--- src/rtl/fp8_pkg.sv ---
// Shared FP8 field layout, collector state encoding and default timeout.
package fp8_pkg;

  localparam int unsigned SIGN_BIT        = 7;
  localparam int unsigned EXP_W           = 3;
  localparam int unsigned MANT_W          = 4;
  localparam int unsigned EXP_LSB         = MANT_W;
  localparam int unsigned FP8_W           = 1 + EXP_W + MANT_W;
  localparam int unsigned TIMEOUT_DEFAULT = 16;

  typedef enum logic [0:0] {
    StIdle,
    StWait
  } state_e;

endpackage

--- src/rtl/fp8_unpack.sv ---
// Combinational FP8 field decode with zero detect (sign is ignored for zero).
module fp8_unpack
  import fp8_pkg::*;
(
  input  logic [FP8_W-1:0]  value,
  output logic              sign,
  output logic [EXP_W-1:0]  exp,
  output logic [MANT_W-1:0] mant,
  output logic              zero
);

  assign sign = value[SIGN_BIT];
  assign exp  = value[EXP_LSB +: EXP_W];
  assign mant = value[MANT_W-1:0];
  assign zero = (exp == '0) && (mant == '0);

endmodule

--- src/rtl/fp8_result_collector.sv ---
// Collects FP8 adder results after a start request, with timeout and
// spurious-valid detection plus a wrapping transaction counter.
module fp8_result_collector
  import fp8_pkg::*;
#(
  parameter int unsigned TIMEOUT = TIMEOUT_DEFAULT
) (
  input  logic              clk,
  input  logic              reset,
  input  logic              start,
  input  logic [FP8_W-1:0]  sum,
  input  logic              valid,
  input  logic              clear_err,
  output logic [FP8_W-1:0]  result,
  output logic              result_sign,
  output logic [EXP_W-1:0]  result_exp,
  output logic [MANT_W-1:0] result_mant,
  output logic              result_zero,
  output logic              done,
  output logic              busy,
  output logic              timeout_err,
  output logic              spurious_err,
  output logic [7:0]        txn_count
);

  localparam logic [7:0] CntLast = 8'(TIMEOUT - 1);

  state_e           state_q, state_d;
  logic [7:0]       cnt_q, cnt_d;
  logic [FP8_W-1:0] result_q, result_d;
  logic             done_q, done_d;
  logic [7:0]       txn_q, txn_d;
  logic             terr_q, terr_d;
  logic             serr_q, serr_d;
  logic             timeout_ev, spurious_ev;

  always_ff @(posedge clk) begin
    if (reset) begin
      state_q  <= StIdle;
      cnt_q    <= '0;
      result_q <= '0;
      done_q   <= 1'b0;
      txn_q    <= '0;
      terr_q   <= 1'b0;
      serr_q   <= 1'b0;
    end else begin
      state_q  <= state_d;
      cnt_q    <= cnt_d;
      result_q <= result_d;
      done_q   <= done_d;
      txn_q    <= txn_d;
      terr_q   <= terr_d;
      serr_q   <= serr_d;
    end
  end

  always_comb begin
    state_d     = state_q;
    cnt_d       = cnt_q;
    result_d    = result_q;
    done_d      = 1'b0;
    txn_d       = txn_q;
    timeout_ev  = 1'b0;
    spurious_ev = 1'b0;
    unique case (state_q)
      StIdle: begin
        spurious_ev = valid;
        if (start) begin
          state_d = StWait;
          cnt_d   = '0;
        end
      end
      StWait: begin
        if (valid) begin
          result_d = sum;
          done_d   = 1'b1;
          txn_d    = txn_q + 8'd1;
          cnt_d    = '0;
          // A coincident start keeps us waiting for the next result.
          if (!start) state_d = StIdle;
        end else if (start) begin
          cnt_d = '0;
        end else if (cnt_q == CntLast) begin
          timeout_ev = 1'b1;
          cnt_d      = '0;
          state_d    = StIdle;
        end else begin
          cnt_d = cnt_q + 8'd1;
        end
      end
      default: state_d = StIdle;
    endcase
    // New error events win over a simultaneous clear.
    terr_d = timeout_ev  | (terr_q & ~clear_err);
    serr_d = spurious_ev | (serr_q & ~clear_err);
  end

  always_comb begin
    result       = result_q;
    done         = done_q;
    busy         = (state_q == StWait);
    timeout_err  = terr_q;
    spurious_err = serr_q;
    txn_count    = txn_q;
  end

  fp8_unpack u_unpack (
    .value (result_q),
    .sign  (result_sign),
    .exp   (result_exp),
    .mant  (result_mant),
    .zero  (result_zero)
  );

endmodule

--- config.mk ---
export PLATFORM = ihp-sg13g2
export DESIGN_NAME = fp8_result_collector
export DESIGN_NICKNAME = d
export VERILOG_FILES = /design/src/rtl/fp8_pkg.sv /design/src/rtl/fp8_unpack.sv /design/src/rtl/fp8_result_collector.sv
export SDC_FILE = /design/constraint.sdc
export NUM_CORES = 1
export LEC_CHECK = 0
export BUFFER_PORTS_ARGS = -buffer_cell sg13g2_buf_1
export CAP_MARGIN = 10
export CORE_ASPECT_RATIO = 0.8
export CORE_UTILIZATION = 50
export DETAILED_ROUTE_END_ITERATION = 7
export MAX_ROUTING_LAYER = Metal4
export PLACE_DENSITY_LB_ADDON = 0.05
export SLEW_MARGIN = 40
export SYNTH_ARGS = -nofsm -noshare
export SYNTH_HDL_FRONTEND = slang
export SYNTH_HIERARCHICAL = 1
export SYNTH_SLANG_ARGS = --single-unit
--- constraint.sdc ---
create_clock -name clk -period 3.24 [get_ports clk]
set_clock_uncertainty 0.2 [all_clocks]
set_input_delay 0.162 -clock clk [delete_from_list [all_inputs] [get_ports clk]]
set_output_delay 0.162 -clock clk [all_outputs]
set_load 0.05 [all_outputs]
Yosys cells after proc, flatten, opt, wreduce, memory -nomap -nowiden
Cells that the tools add are included.
{"block": "word_totals", "elab_cells": 38, "memories": 0, "mem_bits_ro": 0, "register_bits": 28, "input_bits": 13, "mem_bits_rw": 0, "output_inout_bits": 29, "latchBits": 0}
{"block": "op_classes", "n_bitwise": 6, "multipliers": 0, "n_lt_le_gt_ge": 0, "shifts": 0, "n_reduce_logical": 5, "n_addsub": 2, "n_eq_ne": 2, "muxes": 16, "n_div": 0}
{"operator": "8-bit 2-to-1 mux", "n": 4}
{"operator": "8-bit by 1-bit adder with 8-bit output, second input constant", "n": 2}
{"operator": "8-bit one-hot mux with 2 select lines", "n": 1}
{"operator": "1-bit 2-to-1 mux", "n": 10}
{"operator": "8-bit by 4-bit == test with 1-bit output, second input constant", "n": 1}
{"operator": "4-bit logical NOT", "n": 1}
{"operator": "3-bit logical NOT", "n": 1}
{"operator": "1-bit bitwise AND", "n": 2}
{"operator": "2-bit != test, second input constant", "n": 1}
{"operator": "1-bit inverter", "n": 2}
{"operator": "1-bit bitwise OR", "n": 2}
{"operator": "1-bit one-hot mux with 2 select lines", "n": 1}
{"operator": "2-bit AND reduction", "n": 1}
{"operator": "2-bit OR reduction", "n": 1}
{"operator": "1-bit logical AND", "n": 1}

Depth between registers and ports, before layout
Gate-level depths: netlist (run 1).
{"block": "depth", "depth_word": 6, "mapped_depth": 6, "mapped_depth_nobuf": 4}

Modules after synthesis
The synthesis (run 1) kept the hierarchy.
{"module": "fp8_result_collector", "cells_each": 137, "seq_area_each_um2": 1371.7, "area_per_inst_um2": 2409.5, "instances": 1}
{"module": "fp8_unpack", "cells_each": 10, "seq_area_each_um2": 0.0, "area_per_inst_um2": 94.3, "instances": 1}

Worst setup path after synthesis (run 1)
OpenSTA, ideal clock, no wires.
{"block": "synth_timing", "path_type": "reg-to-output", "from": "reg result_q[3] (netlist: result[3])", "to": "out result_zero", "stages_incl_launch_ff": 3, "arrival_time_ps": 895, "path_slack_ps": 1983, "path_cell_list": "dfrbpq_1 > or4_1 > nor4_2"}
{"block": "synth_via", "elab_chain_len": 2}
{"item": "start, declared", "line_no": "fp8_result_collector.sv:30", "rtl": "logic [FP8_W-1:0] result_q, result_d;"}
{"item": "start signal, assigned", "line_no": "fp8_result_collector.sv:49", "rtl": "result_q <= result_d;"}
{"item": "4-bit logical NOT", "line_no": "fp8_unpack.sv:15", "rtl": "assign zero = (exp == '0) && (mant == '0);"}
{"item": "1-bit logical AND", "line_no": "fp8_unpack.sv:15"}
{"item": "end, declared", "line_no": "fp8_result_collector.sv:18", "rtl": "output logic result_zero,"}
Every way passes these cells.

Worst setup path in the final report (run 1)
{"block": "layout_timing", "from": "reg state_q (netlist: busy)", "to": "reg txn_q[4] (netlist: txn_count[4])"}
{"block": "layout_via", "elab_chain_len": 1}
{"item": "start, declared", "line_no": "fp8_result_collector.sv:28", "rtl": "state_e state_q, state_d;"}
{"item": "start signal, assigned", "line_no": "fp8_result_collector.sv:39", "rtl": "state_q <= StIdle;"}
{"item": "start signal, assigned", "line_no": "fp8_result_collector.sv:47", "rtl": "state_q <= state_d;"}
{"item": "2-bit AND reduction (no line)"}
{"item": "end signal, assigned", "line_no": "fp8_result_collector.sv:51", "rtl": "txn_q <= txn_d;"}
{"item": "end, declared", "line_no": "fp8_result_collector.sv:32", "rtl": "logic [7:0] txn_q, txn_d;"}
Every way passes these cells.
A chain may end at the register's enable or synchronous reset.

==> flow_results.xml, run 1 <==
<?xml version="1.0" encoding="UTF-8"?>
<metrics>
  <group name="run_status">
    <metric name="run_status" unit="">finished clean</metric>
  </group>
  <group name="cts">
    <metric name="cts.root.buffer_cell" unit="">buf_4</metric>
    <metric name="clkSinkCount" unit="">28</metric>
    <metric name="cts_htree_levels" unit="">2</metric>
    <metric name="worstSkewPairLatency" unit="ps">200</metric>
    <metric name="clk_path_buf_depth" unit="">2</metric>
    <metric name="clk_pin_slew_worst_paths" unit="ps">50</metric>
    <metric name="cts_post_setup_buffers_inserted" unit="">0</metric>
    <metric name="postCtsResizedCells" unit="">0</metric>
    <metric name="ctsHoldBuffers" unit="">10</metric>
    <metric name="total_clock_buffers_created_by_cts" unit="">5</metric>
    <metric name="clock_tree_from_tritoncts" unit="">done</metric>
  </group>
  <group name="setup_path">
    <metric name="regToRegEndpoint" unit="">txn_count[4]$_SDFFE_PP0P_</metric>
    <metric name="crit_start" unit="">busy$_SDFF_PP0_</metric>
    <metric name="worst_r2r_path_depth" unit="">4</metric>
    <metric name="worst_setup_start_kind" unit="">flip-flop</metric>
    <metric name="path_buf_inv" unit="">0</metric>
    <metric name="crit_path_max_incr_delay" unit="ps">390</metric>
    <metric name="timing.critical_path.to" unit="">txn_count[4]$_SDFFE_PP0P_</metric>
    <metric name="timing.critical_path.required" unit="ps">3120</metric>
    <metric name="arrival" unit="ps">1170</metric>
    <metric name="cpLargestDelayFamily" unit="">simple AND/OR/NAND/NOR gates</metric>
    <metric name="timing.critical_path.cells" unit="">nand4_1, nor3_1, xnor2_1, nor2_1</metric>
    <metric name="slowest_stage" unit="">nand4_1</metric>
    <metric name="reg2reg_setup_slack" unit="ps">1940</metric>
    <metric name="end_kind" unit="">flip-flop</metric>
    <metric name="critical_path_cell_count" unit="">4</metric>
    <metric name="timing.rr.start" unit="">busy$_SDFF_PP0_</metric>
    <metric name="cp_max_fo" unit="">7</metric>
    <metric name="timing.setup.critical_path_class" unit="">flip-flop to flip-flop</metric>
  </group>
  <group name="floorplanning">
    <metric name="dieWidth" unit="um">114.1</metric>
    <metric name="die_y" unit="um">98.30</metric>
    <metric name="tap-cell-count" unit="">0</metric>
    <metric name="fp-row-count" unit="">16</metric>
    <metric name="io_pins" unit="">42</metric>
    <metric name="start_util" unit="">0.5259</metric>
    <metric name="core_region_area" unit="um^2">4761</metric>
    <metric name="die_area" unit="um^2">11220</metric>
  </group>
  <group name="routing">
    <metric name="detailroute.via_count" unit="">1166</metric>
    <metric name="routed_wirelength" unit="um">4725</metric>
    <metric name="drc" unit="">0</metric>
    <metric name="metal4WireLength" unit="um">82</metric>
    <metric name="drt-vias-per-instance" unit="">5.276</metric>
    <metric name="metal2_length" unit="um">2634</metric>
    <metric name="wl_metal3" unit="um">2008</metric>
    <metric name="firstDrtPassIters" unit="">4</metric>
    <metric name="wire_per_inst" unit="um">21.38</metric>
    <metric name="drt.antenna.violating_nets" unit="">0</metric>
    <metric name="drt-initial-drc-count" unit="">77</metric>
  </group>
  <group name="placement">
    <metric name="hpwlAfterDp" unit="um">3431</metric>
    <metric name="final_wtd_congestion" unit="">0.5811</metric>
    <metric name="port-buffer-count" unit="">41</metric>
    <metric name="dp_slack" unit="ps">1863</metric>
  </group>
  <group name="synth">
    <metric name="synth.cell_area" unit="um^2">2504</metric>
    <metric name="synth_area_per_cell" unit="um^2">17.03</metric>
    <metric name="post_synth_inst_count" unit="">147</metric>
    <metric name="synth_seq_area_share" unit="">0.5478</metric>
    <metric name="number_of_distinct_library_cells_after_synthesis" unit="">28</metric>
    <metric name="yosysWarnings" unit="">4</metric>
    <metric name="register_bit_count_reported_by_yosys" unit="">28</metric>
  </group>
  <group name="timing">
    <metric name="layout_min_cycle_time" unit="ps">1297</metric>
    <metric name="layout_setup_ws" unit="ps">1943</metric>
    <metric name="rsz0062_at_grt" unit="">no</metric>
    <metric name="setup_violations" unit="">0</metric>
    <metric name="hold_violations" unit="">0</metric>
    <metric name="max_fanout_violation_count" unit="">0</metric>
    <metric name="setup_tns" unit="ps">0</metric>
    <metric name="timing.slew.headroom" unit="">0.8312</metric>
    <metric name="max_clock_freq" unit="MHz">770.9</metric>
    <metric name="fin_crit_sh" unit="">0.4004</metric>
    <metric name="worst_slew_pin_slew" unit="ps">423.2</metric>
    <metric name="final_max_slew_viol_count" unit="">0</metric>
  </group>
  <group name="power">
    <metric name="power.share.combinational" unit="">0.091</metric>
    <metric name="power.total" unit="mW">0.6663</metric>
    <metric name="clock_power_share" unit="">0.192</metric>
    <metric name="part_of_the_total_power_dissipated_in_sequential_elements" unit="">0.717</metric>
    <metric name="switching_share" unit="">0.1735</metric>
    <metric name="p_switching" unit="mW">0.1156</metric>
    <metric name="powerDensity" unit="nW/um^2">212.5</metric>
    <metric name="internal-power" unit="mW">0.5506</metric>
    <metric name="power.leakage" unit="nW">111.0</metric>
    <metric name="power.ir.vdd_worst" unit="uV">1028</metric>
  </group>
  <group name="grt">
    <metric name="number_of_antenna_violations_at_the_first_check_in_global_routing" unit="">0</metric>
    <metric name="grt_max_degree" unit="">9</metric>
    <metric name="overflow" unit="">0</metric>
    <metric name="wire_length_of_the_first_global_routing_pass" unit="um">7531</metric>
    <metric name="groute.usage.overall" unit="">0.08457</metric>
    <metric name="vias_in_the_first_global_route" unit="">1243</metric>
  </group>
  <group name="layout">
    <metric name="finish.net_count" unit="">236</metric>
    <metric name="num_antenna_cells" unit="">0</metric>
    <metric name="area_growth_syn_to_layout" unit="%">25.22</metric>
    <metric name="post_route_cells_drive_above_1_share" unit="">0.03620</metric>
  </group>
  <group name="hold_path">
    <metric name="hold_class" unit="">input pin to flip-flop</metric>
  </group>
  <group name="job">
    <metric name="max-cap-violations" unit="">0</metric>
  </group>
</metrics>
[metal layers]
metal	vias up	share of wire	track usage
Metal5	-	0	-
Metal4	0	0.017	0
Metal3	12	0.42	0.08773
Metal2	526	0.56	0.1650
Metal1	628	-	-
[power groups by stage]
stage               Combinational [mW]  Clock, mW  Sequential, mW
floorplan                       0.0308          0           0.494
global placement                0.0522          0           0.484
detailed placement              0.0526          0           0.484
CTS                             0.0600      0.131           0.477
global route                    0.0658      0.145           0.478
finish                          0.0609      0.128           0.478
[synthesized netlist by cell type]
master / instances / area (um^2)
buf_4: 2 / 29.03
a22oi_1: 1 / 10.85
or4_1: 2 / 29.03
nor2_1: 16 / 116.1
dfrbpq_1: 28 / 1372
inv_1: 5 / 27.22
tiehi: 1 / 7.258
nand3_1: 3 / 27.22
buf_2: 1 / 9.072
buf_1: 11 / 79.83
or2_1: 2 / 18.14
buf_8: 1 / 23.59
nor4_2: 1 / 21.77
nor2b_1: 2 / 18.14
nand2b_1: 5 / 45.36
nor3_2: 2 / 32.66
nand4_1: 6 / 65.32
and4_1: 1 / 14.52
nor3_1: 3 / 27.22
xnor2_1: 6 / 87.09
a21o_1: 1 / 12.70
xor2_1: 5 / 72.58
or3_1: 2 / 25.40
nor4_1: 2 / 21.77
a21oi_1: 14 / 127.0
o21ai_1: 4 / 36.29
nand2_1: 19 / 137.9
and2_1: 1 / 9.072
[worst min-delay path by stage]
stage	start	endpoint	slack [ps]	cells after the start
final	reset	txn_count[3]$_SDFFE_PP0P_	4	2
after global routing	reset	txn_count[7]$_SDFFE_PP0P_	20	2
after CTS	reset	txn_count[3]$_SDFFE_PP0P_	8	2
after detailed placement	spurious_err$_SDFF_PP0_	spurious_err$_SDFF_PP0_	100	2
after global placement	spurious_err$_SDFF_PP0_	spurious_err$_SDFF_PP0_	80	2
after floorplan	start	cnt_q[1]$_SDFFE_PP0P_	20	1
[kinds of logic after synthesis]
| kind of cell | count (synthesis) | share of synthesized area |
|---|---|---|
| AOI/OAI and AO/OA | 20 | 0.07462 |
| xor gates and xnor gates | 11 | 0.06377 |
| and+or+nand+nor | 67 | 0.2435 |
| DFF | 28 | 0.5478 |
| buffers and inverters | 20 | 0.06739 |
| other | 1 | 0.002899 |
[final cells by class]
type	count	area, um^2
Fill cell	265	1626
Sequential cell	28	1372
Multi-Input combinational cell	98	956.2
Timing Repair Buffer	57	504.4
Tie cell	28	203.2
Clock buffer	5	72.58
Inverter	5	27.22
[metrics by stage]
stage | instances | utilization | hold slack (ps) | instance area [um^2]
after floorplan | 174 | - | 20.72 | 2700
final | 221 | 0.6585 | 3.598 | 3135
after global placement | 206 | 0.6090 | 84.40 | 2899
after detailed placement | 206 | 0.6090 | 95.49 | 2899
after CTS | 221 | 0.6585 | 7.732 | 3135
after global routing | 221 | 0.6585 | 17.05 | 3135
[flip-flops by register name, summed over array words and instances (netlist names)]
| name | count |
|---|---|
| cnt_q | 8 |
| result | 8 |
| txn_count | 8 |
| busy | 1 |
| done | 1 |
| spurious_err | 1 |
| timeout_err | 1 |
[cell usage in the layout, fill, tap and decap left out]
cell           count
buf_1             47
dfrbpq_1          28
tiehi             28
nand2_1           19
nor2_1            16
a21oi_1           14
dlygate4sd3_1     10
nand4_1            6
xnor2_1            6
inv_1              5
nand2b_1           5
xor2_1             5
buf_4              5
o21ai_1            4
nand3_1            3
nor3_1             3
nor4_1             2
or3_1              2
or2_1              2
nor3_2             2
nor2b_1            2
or4_1              2
and4_1             1
a21o_1             1
and2_1             1
a22oi_1            1
nor4_2             1
No activity file was read; power rests on OpenSTA's default activity.
==> run 2, diff against run 1 <==
==> constraint.sdc (replaced) <==
create_clock -name clk -period 1.25 [get_ports clk]
set_clock_uncertainty 0.2 [all_clocks]
set_input_delay 0.0625 -clock clk [delete_from_list [all_inputs] [get_ports clk]]
set_output_delay 0.0625 -clock clk [all_outputs]
set_load 0.05 [all_outputs]
==> run 2 against run 1 <==
Register-to-register slack worse by 1800 ps. Clock power rose to 2.8 times the previous value. Sequential share of layout area down 1.2 points. Worst setup slack worse by 1900 ps. Critical path depth up 2. Largest cell class unchanged.
==> flow_results.xml, run 2 (same netlist as run 1, synthesis figures left out) <==
<?xml version="1.0" encoding="UTF-8"?>
<metrics>
  <group name="hold_path">
    <metric name="hold_class" unit="">input pin to flip-flop</metric>
  </group>
  <group name="power">
    <metric name="power.leakage" unit="nW">109.8</metric>
    <metric name="power.share.combinational" unit="">0.094</metric>
    <metric name="p_switching" unit="mW">0.2938</metric>
    <metric name="clock_power_share" unit="">0.201</metric>
    <metric name="power.total" unit="mW">1.756</metric>
    <metric name="switching_share" unit="">0.1674</metric>
    <metric name="power.ir.vdd_worst" unit="uV">4693</metric>
    <metric name="powerDensity" unit="nW/um^2">543.3</metric>
    <metric name="internal-power" unit="mW">1.462</metric>
    <metric name="part_of_the_total_power_dissipated_in_sequential_elements" unit="">0.706</metric>
  </group>
  <group name="cts">
    <metric name="clk_path_buf_depth" unit="">2</metric>
    <metric name="clock_tree_from_tritoncts" unit="">done</metric>
    <metric name="cts.root.buffer_cell" unit="">buf_4</metric>
    <metric name="clk_pin_slew_worst_paths" unit="ps">40</metric>
    <metric name="total_clock_buffers_created_by_cts" unit="">5</metric>
    <metric name="clkSinkCount" unit="">28</metric>
    <metric name="cts_htree_levels" unit="">2</metric>
    <metric name="worstSkewPairLatency" unit="ps">190</metric>
  </group>
  <group name="setup_path">
    <metric name="cpLargestDelayFamily" unit="">buffers and inverters</metric>
    <metric name="worst_setup_start_kind" unit="">input pin</metric>
    <metric name="arrival" unit="ps">1070</metric>
    <metric name="timing.setup.critical_path_class" unit="">input pin to flip-flop</metric>
    <metric name="timing.critical_path.cells" unit="">dlygate4sd3_1, buf_1, or2_1, nand4_1, xor2_1, nor2_1</metric>
    <metric name="slowest_stage" unit="">dlygate4sd3_1</metric>
    <metric name="timing.critical_path.required" unit="ps">1120</metric>
    <metric name="cp_max_fo" unit="">7</metric>
    <metric name="crit_path_max_incr_delay" unit="ps">350</metric>
    <metric name="path_buf_inv" unit="">2</metric>
    <metric name="end_kind" unit="">flip-flop</metric>
  </group>
  <group name="layout">
    <metric name="commonest_cells_after_routing_fill_and_taps_aside" unit="">buf_1, tiehi, dfrbpq_1</metric>
    <metric name="area_growth_syn_to_layout" unit="%">29.06</metric>
    <metric name="finish.net_count" unit="">242</metric>
    <metric name="post_route_cells_drive_above_1_share" unit="">0.04348</metric>
    <metric name="finalNonFillerCells" unit="">230</metric>
    <metric name="filler_cell_count" unit="">240</metric>
    <metric name="layout.cells.most_common" unit="">buf_1</metric>
    <metric name="num_antenna_cells" unit="">0</metric>
  </group>
  <group name="placement">
    <metric name="final_wtd_congestion" unit="">0.5593</metric>
    <metric name="hpwlAfterDp" unit="um">3448</metric>
    <metric name="placed_cells_incl_taps" unit="">209</metric>
    <metric name="port-buffer-count" unit="">41</metric>
  </group>
  <group name="timing">
    <metric name="timing.slew.headroom" unit="">0.8958</metric>
    <metric name="setup_tns" unit="ps">0</metric>
    <metric name="final_max_slew_viol_count" unit="">0</metric>
    <metric name="max_fanout_violation_count" unit="">0</metric>
    <metric name="setup_violations" unit="">0</metric>
    <metric name="fin_crit_sh" unit="">0.9598</metric>
    <metric name="rsz0062_at_grt" unit="">no</metric>
    <metric name="layout_min_cycle_time" unit="ps">1200</metric>
    <metric name="max_clock_freq" unit="MHz">833.5</metric>
    <metric name="worst_slew_pin_slew" unit="ps">261.2</metric>
    <metric name="hold_violations" unit="">0</metric>
  </group>
  <group name="grt">
    <metric name="wire_length_of_the_first_global_routing_pass" unit="um">7027</metric>
    <metric name="number_of_antenna_violations_at_the_first_check_in_global_routing" unit="">0</metric>
    <metric name="grt_max_degree" unit="">9</metric>
    <metric name="groute.usage.overall" unit="">0.07833</metric>
    <metric name="overflow" unit="">0</metric>
    <metric name="vias_in_the_first_global_route" unit="">1223</metric>
  </group>
  <group name="routing">
    <metric name="firstDrtPassIters" unit="">4</metric>
    <metric name="drc" unit="">0</metric>
    <metric name="drt-vias-per-instance" unit="">4.991</metric>
    <metric name="detailroute.via_count" unit="">1148</metric>
    <metric name="wire_per_inst" unit="um">19.06</metric>
    <metric name="routed_wirelength" unit="um">4384</metric>
    <metric name="drt.antenna.violating_nets" unit="">0</metric>
    <metric name="drt-initial-drc-count" unit="">29</metric>
  </group>
  <group name="floorplanning">
    <metric name="start_util" unit="">0.5259</metric>
    <metric name="dieWidth" unit="um">114.1</metric>
    <metric name="die_area" unit="um^2">11220</metric>
    <metric name="tap-cell-count" unit="">0</metric>
    <metric name="io_pins" unit="">42</metric>
    <metric name="die_y" unit="um">98.30</metric>
    <metric name="fp-row-count" unit="">16</metric>
    <metric name="core_region_area" unit="um^2">4761</metric>
  </group>
  <group name="run_status">
    <metric name="run_status" unit="">finished clean</metric>
  </group>
  <group name="job">
    <metric name="max-cap-violations" unit="">0</metric>
  </group>
</metrics>
[run 2: cell types whose count changed in the layout (fill, tap and decap cells not counted)]
cell           delta
dlygate4sd3_1     +3
dfrbpq_1          -1
buf_1             +5
buf_2             +1
dfrbpq_2          +1
[run 2: final timing paths]
path / end / from / cells after the start / slack (ps)
max: cnt_q[3]$_SDFFE_PP0P_ / start / 6 / 50
min: cnt_q[1]$_SDFFE_PP0P_ / valid / 4 / 10
max reg2reg: txn_count[4]$_SDFFE_PP0P_ / busy$_SDFF_PP0_ / 5 / 120
min reg2reg: timeout_err$_SDFF_PP0_ / timeout_err$_SDFF_PP0_ / 2 / 110
[run 2: power groups by stage]
stage	sequential [mW]	clock, mW	combinational [mW]
after CTS	1.24	0.369	0.163
final	1.24	0.352	0.165
after detailed placement	1.26	0	0.138
after floorplan	1.28	0	0.0797
after global routing	1.24	0.403	0.178
after global placement	1.25	0	0.137
[run 2: area by class of cell]
class | instances | area, um^2 | area share
multi-input cells | 98 | 956.2 | 0.2959
flip-flops and latches | 28 | 1374 | 0.4250
repair buffers | 63 | 577.0 | 0.1786
inverters | 5 | 27.22 | 0.008422
clock buffers | 8 | 94.35 | 0.02920
tie cells | 28 | 203.2 | 0.06289
[run 2: timing repair]
item / in CTS / in global routing
hold buffers: 13 / 0
setup buffers: 0 / 0
endpoints found under the setup margin: 0 / 1
resized for setup: 0 / 1
hold endpoints to repair: 15 / 0
[run 2: layer usage]
layer / routed length, um / GRT usage
Metal3: 1924 / 0.08476
Metal4: 83 / 0
Metal5: 0 / -
Metal2: 2377 / 0.1483
[run 2: through the flow]
stage	setup slack, ps	hold slack, ps	utilization	area, um^2
floorplan	90.50	-78.78	-	2702
global placement	169.0	31.72	0.6139	2923
detailed placement	146.7	34.77	0.6139	2923
CTS	26.63	1.128	0.6784	3230
global route	6.430	41.28	0.6787	3231
finish	50.25	11.10	0.6787	3231
[run 2: worst min-delay path, delay by kind of cell]
family	cells	cell delay [ps]
buffers and inverters	1	100
AO/OA/AOI/OAI	2	170
AND/OR/NAND/NOR	1	40
